--- src/rtl/chunked_add_seq.sv ---
// chunked_add_seq: multi-cycle WIDTH-bit adder that drives one CHUNK-bit ripple
// slice per cycle, LSB chunk first, carrying between chunks in a register.
// valid/ready handshakes on the operand and result sides.
// Optional feature: define CHUNKED_ADD_SUB_EN to add the op_sub port (A-B mode).
//
// state | meaning
// IDLE  | waiting for operands, in_ready=1
// RUN   | adding chunk idx this cycle, busy=1
// DONE  | result held, out_valid=1 until out_ready

module chunked_add_seq #(
    parameter int WIDTH = 16,
    parameter int CHUNK = 4
) (
    input  logic             clk,
    input  logic             rst_n,
    input  logic             in_valid,
    output logic             in_ready,
    input  logic [WIDTH-1:0] a,
    input  logic [WIDTH-1:0] b,
    input  logic             cin,
`ifdef CHUNKED_ADD_SUB_EN
    input  logic             op_sub,
`endif
    input  logic             abort,
    output logic             out_valid,
    input  logic             out_ready,
    output logic [WIDTH-1:0] sum,
    output logic             cout,
    output logic             ovf,
    output logic             busy
);

    localparam int NCHUNK = WIDTH / CHUNK;
    localparam int IDX_W  = (NCHUNK > 1) ? $clog2(NCHUNK) : 1;
    localparam logic [IDX_W-1:0] LAST_IDX = IDX_W'(NCHUNK - 1);

    typedef enum logic [1:0] {
        ST_IDLE,
        ST_RUN,
        ST_DONE
    } state_t;

    state_t           state_q, state_d;
    logic [IDX_W-1:0] idx_q, idx_d;
    logic             carry_q, carry_d;
    logic [WIDTH-1:0] a_q, a_d;
    logic [WIDTH-1:0] b_q, b_d;
    logic [WIDTH-1:0] sum_q, sum_d;
    logic             cout_q, cout_d;
    logic             ovf_q, ovf_d;

    logic [CHUNK-1:0] a_chunk, b_chunk, slice_sum;
    logic [CHUNK:0]   slice_c;
    logic [WIDTH-1:0] b_eff;
    logic             carry_start;

    // Operand conditioning at accept: subtraction stores ~b and forces carry-in to 1.
    always_comb begin
        b_eff       = b;
        carry_start = cin;
`ifdef CHUNKED_ADD_SUB_EN
        if (op_sub) begin
            b_eff       = ~b;
            carry_start = 1'b1;
        end
`endif
    end

    // One CHUNK-bit ripple full-adder slice on the chunk selected by idx.
    always_comb begin
        a_chunk    = a_q[32'(idx_q) * CHUNK +: CHUNK];
        b_chunk    = b_q[32'(idx_q) * CHUNK +: CHUNK];
        slice_c    = '0;
        slice_sum  = '0;
        slice_c[0] = carry_q;
        for (int i = 0; i < CHUNK; i++) begin
            slice_sum[i]   = a_chunk[i] ^ b_chunk[i] ^ slice_c[i];
            slice_c[i+1]   = (a_chunk[i] & b_chunk[i]) | (slice_c[i] & (a_chunk[i] ^ b_chunk[i]));
        end
    end

    // Next-state and datapath update; abort has priority and leaves results untouched.
    always_comb begin
        state_d = state_q;
        idx_d   = idx_q;
        carry_d = carry_q;
        a_d     = a_q;
        b_d     = b_q;
        sum_d   = sum_q;
        cout_d  = cout_q;
        ovf_d   = ovf_q;
        if (abort) begin
            state_d = ST_IDLE;
        end else begin
            case (state_q)
                ST_IDLE: begin
                    if (in_valid) begin
                        state_d = ST_RUN;
                        a_d     = a;
                        b_d     = b_eff;
                        carry_d = carry_start;
                        idx_d   = '0;
                    end
                end
                ST_RUN: begin
                    sum_d[32'(idx_q) * CHUNK +: CHUNK] = slice_sum;
                    carry_d = slice_c[CHUNK];
                    if (idx_q == LAST_IDX) begin
                        cout_d  = slice_c[CHUNK];
                        ovf_d   = slice_c[CHUNK-1] ^ slice_c[CHUNK];
                        state_d = ST_DONE;
                    end else begin
                        idx_d = idx_q + 1'b1;
                    end
                end
                ST_DONE: begin
                    if (out_ready) begin
                        state_d = ST_IDLE;
                    end
                end
                default: begin
                    state_d = ST_IDLE;
                end
            endcase
        end
    end

    // State and datapath registers.
    always_ff @(posedge clk or negedge rst_n) begin
        if (!rst_n) begin
            state_q <= ST_IDLE;
            idx_q   <= '0;
            carry_q <= 1'b0;
            a_q     <= '0;
            b_q     <= '0;
            sum_q   <= '0;
            cout_q  <= 1'b0;
            ovf_q   <= 1'b0;
        end else begin
            state_q <= state_d;
            idx_q   <= idx_d;
            carry_q <= carry_d;
            a_q     <= a_d;
            b_q     <= b_d;
            sum_q   <= sum_d;
            cout_q  <= cout_d;
            ovf_q   <= ovf_d;
        end
    end

    assign in_ready  = (state_q == ST_IDLE);
    assign busy      = (state_q == ST_RUN);
    assign out_valid = (state_q == ST_DONE);
    assign sum       = sum_q;
    assign cout      = cout_q;
    assign ovf       = ovf_q;

endmodule

--- config.mk ---
export PLATFORM = ihp-sg13g2
export DESIGN_NAME = chunked_add_seq
export DESIGN_NICKNAME = d
export VERILOG_FILES = /design/src/rtl/chunked_add_seq.sv
export SDC_FILE = /design/constraint.sdc
export NUM_CORES = 1
export LEC_CHECK = 0
export ABC_CLOCK_PERIOD_IN_PS = 2100
export BUFFER_PORTS_ARGS = -buffer_cell sg13g2_buf_2
export CORE_MARGIN = 35
export CORE_UTILIZATION = 59
export CTS_CLUSTER_DIAMETER = 150
export DETAILED_ROUTE_END_ITERATION = 6
export GPL_ROUTABILITY_DRIVEN = 0
export HOLD_SLACK_MARGIN = 0.08
export PLACE_DENSITY = 0.9
export SETUP_SLACK_MARGIN = 0.3
export SLEW_MARGIN = 15
export SYNTH_ARGS = -nofsm -noshare
export SYNTH_HDL_FRONTEND = slang
export SYNTH_SLANG_ARGS = --single-unit
export TNS_END_PERCENT = 10
--- constraint.sdc ---
create_clock -name clk -period 2.1 [get_ports clk]
set_input_delay 0.105 -clock clk [delete_from_list [all_inputs] [get_ports clk]]
set_output_delay 0.105 -clock clk [all_outputs]
set_load 0.05 [all_outputs]
==> metrics.md, run 1 <==
| Metric | Value |
|---|---|
| Worst hold margin | 131 ps |
| Max-cap violations | 0 |
| Worst-margin pin slew | 280 ps |
| Routed WL per cell | 33.8 um |
| Syn Area/Cell | 23.6 sq um |
| Total power | 3.20 mW |
| Fin cells | 309 |
| Clock-pin slew on the worst setup and hold paths | 60 ps |
| Pleak | 147 nW |
| Detailed Route WL | 10,500 um |
| Largest net degree at the start of global routing | 9 |
| Placed insts | 265 |
| Mapped cell area | 4690 sq um |
| Vias | 1,936 |
| Pint | 2.33 mW |
| Highest Clock Rate | 601 MHz |
| Synth warnings | 1 |
| Setup tns final | 0 ps |
| Crit path time final | 1670 ps |
| DRT antenna net count | 0 |
| IR drop worst, VDD | 0.0120 V |
| Reg power frac | 58.1% |
| Worst Hold Class | in -> async |
| Slew headroom | 88.8% |
| Crit share post-route | 79.3% |
| Netlist cell types | 29 |
| Grt total ovfl | 0 |
| DR DRC count | 0 |
| RR Startpoint | idx_q[0] |
| Layout Nets | 348 |
| Metal4 wire len | 315 um |
| CTS max path bufs | 2 |
| Syn Inst Count | 199 |
| Final Skew | 9.60 ps |
| Setup violators final | 0 |
| Post-synthesis register bit count | 55 |
| Clk sinks | 55 |
| TritonRoute pass-1 iters | 4 |
| Clk root buf | buf_4 |
| Status | finished clean |
| P_sw | 0.869 mW |
| Clk pwr share | 11.7% |
| 1st-iter DRT viols | 135 |
| Hpwl dp | 7120 um |
| Initial core utilization | 63.5% |
| Metal3 routed WL | 4480 um |
| I/O Buffers | 58 |
| Reg2Reg Capture Point | sum[15] |
| H-tree Lvls | 3 |
| # rows | 22 |
| CP arrival | 1750 ps |
| All-Layer GR Usage | 5.36% |
| Vias in the first global route | 1,968 |
| Syn nets | 237 |
| CTS tree | done |
| Die height | 159 um |
| Critical path required time | 2190 ps |
| Crit. End Element | register |
| Die width | 159 um |
| RSZ-0062 raised after global routing | false |
| Pins over their slew limit | 0 |
| Switching portion of total power | 27.2% |
| Initial antenna violation count | 0 |
| Layout cell share with drive strength beyond 1 | 23.6% |
| ANT cells | 0 |
| Io pins | 59 |
| Sequential fraction of the synthesis area | 57.5% |
| Gate power share | 30.2% |
| Tapcells | 0 |
| Final Hold Viols | 0 |
| Die Area | 25,300 sq um |
| Critical path startpoint category | register |
| Inserted Clock Buffers | 9 |
| Insertion delay to the later sink of the worst-skew pair | 230 ps |
| Worst Path Class, Setup | reg -> reg |
| Area growth, synth to finish | 25.3% |
| PD cells | 544 nW/um^2 |
| Reg2Reg Depth | 7 |
| Vias/cell | 6.27 |
| Floorplan Core Area | 7380 sq um |
| First-pass GRT wire length | 15,100 um |
| Crit path max fanout | 8 |
| Max-fanout violation count | 0 |
| Routed length on Metal2 | 5640 um |
| Reg2reg setup slack | 430 ps |
## synth_stat cells (all sizes together)
master | instances | share of area, %
dfrbpq | 55 | 57
mux2 | 41 | 16
nand2 | 23 | 3.6
o21ai | 17 | 3.3
buf | 11 | 3.7
mux4 | 8 | 6.5
nor2 | 7 | 1.1
xnor2 | 6 | 1.9
a21oi | 4 | 0.77
and2 | 4 | 0.77
inv | 4 | 0.46
or2 | 4 | 0.81
a21o | 3 | 0.81
nand2b | 2 | 0.50
nor2b | 2 | 0.39
a22oi | 1 | 0.23
and3 | 1 | 0.27
nand3b | 1 | 0.27
nand4 | 1 | 0.23
nor3 | 1 | 0.19
or3 | 1 | 0.27
or4 | 1 | 0.35
xor2 | 1 | 0.31
## through the flow
stage	util [%]	cell area, sq um	setup slack [ps]
after floorplan	-	4690	725
after global placement	70.1	5180	498
after detailed placement	70.1	5180	365
after CTS	79.3	5860	340
after global routing	79.5	5870	358
final	79.5	5870	435
## layer usage
metal / part of all wire, % / track usage [%]
Metal5: 0.15 / 0
Metal4: 3.0 / 0.102
Metal3: 43 / 8.28
Metal2: 54 / 13.6
## cell families after synthesis
| family | synth area share [%] |
|---|---|
| AND/OR/NAND/NOR | 8.71 |
| multiplexers | 22.4 |
| AO/OA/AOI/OAI | 5.11 |
| buffers and inverters | 4.14 |
| XOR/XNOR | 2.17 |
| flip-flops | 57.5 |
## critical path: stages (launching register included)
cell,delay [ps]
dfrbpq_2,310
buf_1,200
mux4_1,350
nor2_1,110
nand2b_1,90
mux2_1,90
nand4_1,210
o21ai_1,160
## placed cells by master (no fill, tap or decap), drive strengths merged, types with 2 or more instances in the layout
cell type / n
a21o: 3
a21oi: 4
and2: 4
buf: 86
dfrbpq: 55
dlygate4sd3: 34
inv: 5
mux2: 41
mux4: 8
nand2: 23
nand2b: 2
nor2: 7
nor2b: 2
o21ai: 17
or2: 4
xnor2: 6
## cell type report
cell class / count / area [sq um]
clock inverters: 1 / 5.44
flip-flops and latches: 55 / 2700
fillers: 260 / 1510
multi-input cells: 129 / 1800
inverters: 4 / 21.8
clock buffers: 9 / 131
repair buffers: 111 / 1220
## state kept, by name, indices dropped and copies added (netlist names)
signal,cells
idx_q,2
carry_q,1
a_q,16
sum,16
cout,1
state_q,2
ovf,1
b_q,16
## worst max-delay path by stage
stage / startpoint / cells after the start / endpoint
final: idx_q[0] / 7 / sum[15]
after global routing: idx_q[0] / 7 / sum[15]
after CTS: idx_q[0] / 7 / sum[15]
after detailed placement: idx_q[0] / 7 / sum[15]
after global placement: idx_q[0] / 7 / sum[7]
after floorplan: idx_q[0] / 8 / sum[15]
## power groups by stage
stage	clock (mW)	combinational [mW]	sequential (mW)
floorplan	0	0.506	2.04
global placement	0	0.891	1.87
detailed placement	0	0.919	1.87
CTS	0.378	0.959	1.86
global route	0.420	1.03	1.88
finish	0.373	0.964	1.86
## repair_timing
item	CTS	global route
gates resized for setup	0	1
hold endpoints to repair	33	1
endpoints found under the setup margin	0	4
setup buffers	0	0
hold buffers	33	1
No activity file was read; power rests on OpenSTA's default activity.
==> run 2, diff against run 1 <==
- ABC_CLOCK_PERIOD_IN_PS: 2100 -> 1700
- CORE_UTILIZATION: 59 -> 54
- PLACE_DENSITY: 0.9 -> 0.84
- clock period: 2.1 -> 1.7 ns (I/O delays scaled with it)
==> metrics.md, run 2 (synthesis gave the netlist of run 1 again) <==
| Metric | Value |
|---|---|
| Status | finished clean |
| Area growth, synth to finish | 27.4% |
| Slowest-stage cell, CP | mux4_1 |
| Metal2 GRT Util | 11.1% |
| Initial antenna violation count | 0 |
| ANT cells | 0 |
| Vias | 1,857 |
| # rows | 23 |
| Setup violators final | 0 |
| Clock-pin slew on the worst setup and hold paths | 50 ps |
| Worst Hold Class | in -> reg |
| Critical Path Max Stage Delay | 300 ps |
| CTS tree | done |
| Insertion delay to the later sink of the worst-skew pair | 230 ps |
| Clk root buf | buf_4 |
| Tapcells | 0 |
| Final Hold Viols | 0 |
| H-tree Lvls | 3 |
| 1st-iter DRT viols | 79 |
| Largest net degree at the start of global routing | 9 |
| Die Area | 26,600 sq um |
| Crit. End Element | register |
| Critical path startpoint category | register |
| Kind of cell adding the most delay to the critical path | simple AND/OR/NAND/NOR gates |
| RSZ-0062 raised after global routing | true |
| IR drop worst, VDD | 0.00537 V |
| Commonest cells after routing, fill and taps aside | 61 x buf_2, 54 x dfrbpq_1, 40 x mux2_1 |
| CP Buf/Inv Count | 1 |
| Io pins | 59 |
| Vias/cell | 5.79 |
| PD cells | 664 nW/um^2 |
| Crit path time final | 1420 ps |
| Die height | 163 um |
| Detailed Route WL | 9220 um |
| Inserted Clock Buffers | 9 |
| Most used routing layer in global routing | Metal2 |
| Max-cap violations | 0 |
| Initial core utilization | 57.9% |
| I/O Buffers | 58 |
| Highest Clock Rate | 703 MHz |
| Critical path required time | 1810 ps |
| DRT antenna net count | 0 |
| Vias in the first global route | 1,970 |
| Final Skew | 4.32 ps |
| CTS max path bufs | 2 |
| Worst hold margin | 114 ps |
| DR DRC count | 0 |
| Metal3 GRT Util | 7.76% |
| Worst-margin pin slew | 299 ps |
| TritonRoute pass-1 iters | 4 |
| Pleak | 184 nW |
| CP cell instances | mux4_1 -> or2_2 -> and3_2 -> or4_2 -> nand4_1 -> buf_2 -> o21ai_1 |
| First-pass GRT wire length | 13,600 um |
| Layout cell share with drive strength beyond 1 | 23.7% |
| Hpwl dp | 7040 um |
| Die width | 163 um |
| Slew headroom | 88.1% |
| Layout Utilization | 73.8% |
| Crit share post-route | 83.7% |
| All-Layer GR Usage | 4.64% |
| Max-fanout violation count | 0 |
| Setup tns final | 0 ps |
| CP arrival | 1540 ps |
| Pins over their slew limit | 0 |
| Clk sinks | 55 |
| Metal4 GRT Util | 0.0335% |
| Crit path max fanout | 8 |
| Routed WL per cell | 28.7 um |
| Layout Nets | 360 |
| Grt total ovfl | 0 |
| Worst Path Class, Setup | reg -> reg |
| Most common cell after layout, fill and taps aside | buf_2 |
| Floorplan Core Area | 8100 sq um |
run 2: changes by cell type in the layout (fill, tap and decap cells not counted):
cell           previous run  this run
buf_1                    19        27
dlygate4sd3_1            34        35
buf_2                    58        61
run 2: per-layer routing:
metal	wire (um)	part of all wire [%]
Metal3	4230	46
Metal2	4850	53
Metal4	152	1.6
Metal5	0	0
run 2: path summary, 6_finish.rpt:
| check | start | to | slack [ps] | cells past startpoint |
|---|---|---|---|---|
| worst max-delay path | idx_q[0] | sum[15] | 280 | 7 |
| worst min-delay path | cin | carry_q | 110 | 4 |
| worst max register to register | idx_q[0] | sum[15] | 280 | 7 |
| worst min register to register | sum[2] | sum[2] | 290 | 2 |
| max in group asynchronous | rst_n | b_q[15] | 710 | 4 |
| min in group asynchronous | rst_n | a_q[9] | 460 | 2 |
run 2: tightest hold or removal path, cell delays in order:
cell and delay [ps]:
buf_2 60, inv_1 30, o21ai_1 60, a21o_1 80
run 2: final cells by class:
class                      instances  area [sq um]
sequential                        55          2700
fill                             320          2120
timing repair buffer             123          1320
clock buffer                       9           131
inverter                           4          21.8
clock inverter                     1          5.44
multi-input combinational        129          1800
run 2: timing repair:
item / in CTS / in global routing
hold buffers: 35 / 0
hold endpoints to repair: 34 / 0
setup buffers: 7 / 1
pin swaps: 6 / 2
endpoints found under the setup margin: 11 / 11
resized for setup: 1 / 0
run 2: metrics by stage:
step / worst slack (ps) / cell area [sq um] / power (mW) / instances
6_report: 277 / 5970 / 3.97 / 321
5_1_grt: 189 / 5970 / 4.13 / 321
4_1_cts: 276 / 5970 / 3.99 / 320
3_5_place_dp: 71.0 / 5200 / 3.46 / 268
3_3_place_gp: 155 / 5200 / 3.42 / 268
2_1_floorplan: 325 / 4690 / 3.15 / 199
run 2: report_power, final:
group / switching, mW / total (mW) / internal [mW]
Sequential: 0.127 / 2.29 / 2.16
Combinational: 0.673 / 1.23 / 0.555
Clock: 0.253 / 0.450 / 0.197
==> run 3, diff against run 2 <==
- ABC_CLOCK_PERIOD_IN_PS: 1700 -> 1250
- CORE_UTILIZATION: 54 -> 49
- PLACE_DENSITY: 0.84 -> 0.8
- clock period: 1.7 -> 1.25 ns (I/O delays scaled with it)
==> metrics.md, run 3 (synthesis gave the netlist of run 1 again) <==
| Metric | Value |
|---|---|
| Status | finished with violations |
| Failing checks | setup timing |
| Die height | 168 um |
| Worst-margin pin slew | 231 ps |
| DR DRC count | 0 |
| Clk sinks | 55 |
| Floorplan Core Area | 9210 sq um |
| Pleak | 237 nW |
| Highest Clock Rate | 718 MHz |
| Die width | 168 um |
| Clk root buf | buf_4 |
| Largest net degree at the start of global routing | 9 |
| I/O Buffers | 58 |
| Setup violators final | 15 |
| Detailed Route WL | 10,200 um |
| Insertion delay to the later sink of the worst-skew pair | 240 ps |
| CTS max path bufs | 2 |
| Dpl cell area | 5380 sq um |
| Grt total ovfl | 0 |
| Metal3 routed WL | 4500 um |
| TritonRoute pass-1 iters | 4 |
| Initial antenna violation count | 0 |
| Max-cap violations | 0 |
| Slew headroom | 90.8% |
| DRT antenna net count | 0 |
| Most common cell after layout, fill and taps aside | buf_2 |
| Inserted Clock Buffers | 9 |
| Critical path required time | 1360 ps |
| Critical path startpoint category | register |
| Layout cell share with drive strength beyond 1 | 27.4% |
| Metal4 wire len | 94 um |
| Commonest cells after routing, fill and taps aside | 64 x buf_2, 53 x dfrbpq_1, 40 x mux2_1, 40 x buf_1, 36 x dlygate4sd3_1 |
| Sequential cell area | 2700 sq um |
| H-tree Lvls | 3 |
| Crit share post-route | 111% |
| Vias in the first global route | 2,081 |
| Total power | 5.64 mW |
| Crit path max fanout | 8 |
| Multi-input gate area | 1820 sq um |
| Max-fanout violation count | 0 |
| PD cells | 887 nW/um^2 |
| Slowest-stage cell, CP | mux4_1 |
| Post-route cell area | 6360 sq um |
| IR drop worst, VDD | 0.0134 V |
| Hpwl dp | 7240 um |
| Layout Nets | 380 |
| Area growth, synth to finish | 35.7% |
| Worst hold margin | 80.3 ps |
| CP arrival | 1500 ps |
| Final Skew | 3.05 ps |
| Die Area | 28,200 sq um |
| CP cell instances | buf_16 -> mux4_1 -> a21o_1 -> and3_2 -> or4_2 -> nand4_1 -> buf_2 -> o21ai_1 |
| Tapcells | 0 |
| Routed length on Metal2 | 5580 um |
| Vias | 1,992 |
| Worst Hold Class | in -> reg |
| Filler cells | 393 |
| Io pins | 59 |
| Crit. End Element | register |
| 1st-iter DRT viols | 89 |
| RSZ-0062 raised after global routing | true |
| Min setup slack post-route | -142 ps |
| Worst Path Class, Setup | reg -> reg |
| All-Layer GR Usage | 4.80% |
| Setup tns final | -1350 ps |
| Pins over their slew limit | 0 |
| Final Hold Viols | 0 |
| Initial core utilization | 50.9% |
| CTS tree | done |
| Routed WL per cell | 29.3 um |
| Critical Path Max Stage Delay | 240 ps |
| Clock-pin slew on the worst setup and hold paths | 50 ps |
| Crit path time final | 1390 ps |
| First-pass GRT wire length | 15,000 um |
| # rows | 25 |
| Vias/cell | 5.74 |
| Layout Utilization | 69.1% |
| ANT cells | 0 |
run 3: timing repair:
action / in CTS / in global routing
pin swaps: 14 / 18
endpoints found under the setup margin: 50 / 50
resized for setup: 22 / 5
endpoints found under the hold margin: 38 / 0
hold buffers: 36 / 0
setup buffers: 7 / 4
run 3: worst max-delay path: cells and delay by family, from the launching register on:
family	cells	cell delay [ps]
simple gates	3	390
compound gates	2	220
mux	1	240
flops	1	210
buf+inv	2	190
run 3: final timing paths:
path | from | end | slack (ps) | depth (start not counted)
worst min-delay path | in_valid | idx_q[1] | 80 | 4
max in group asynchronous | rst_n | a_q[10] | 430 | 4
min in group asynchronous | rst_n | a_q[8] | 430 | 2
worst max-delay path | idx_q[0] | sum[3] | -140 | 8
worst max register to register | idx_q[0] | sum[3] | -140 | 8
worst min register to register | sum[14] | sum[14] | 290 | 2
run 3: final cells by class:
cell class | count | area share [%]
inverters | 4 | 0.342
flip-flops and latches | 55 | 42.4
clock inverters | 1 | 0.0856
clock buffers | 15 | 2.74
multi-input cells | 129 | 28.6
repair buffers | 143 | 25.8
run 3: routing by layer:
metal	share of wire [%]	GRT usage, %	vias up
Metal4	0.92	0	0
Metal3	44	7.59	20
Metal5	0	0	-
Metal1	-	-	1041
Metal2	55	12.1	931
run 3: per-stage QoR:
stage	cells	setup WS, ps
after floorplan	199	-67.6
final	347	-142
after global routing	347	-229
after detailed placement	284	-168
after CTS	343	-117
after global placement	284	-122
run 3: power by group:
part | switching (mW) | internal [mW] | total, mW
clock network | 0.383 | 0.322 | 0.705
registers | 0.166 | 2.94 | 3.11
logic | 0.985 | 0.845 | 1.83
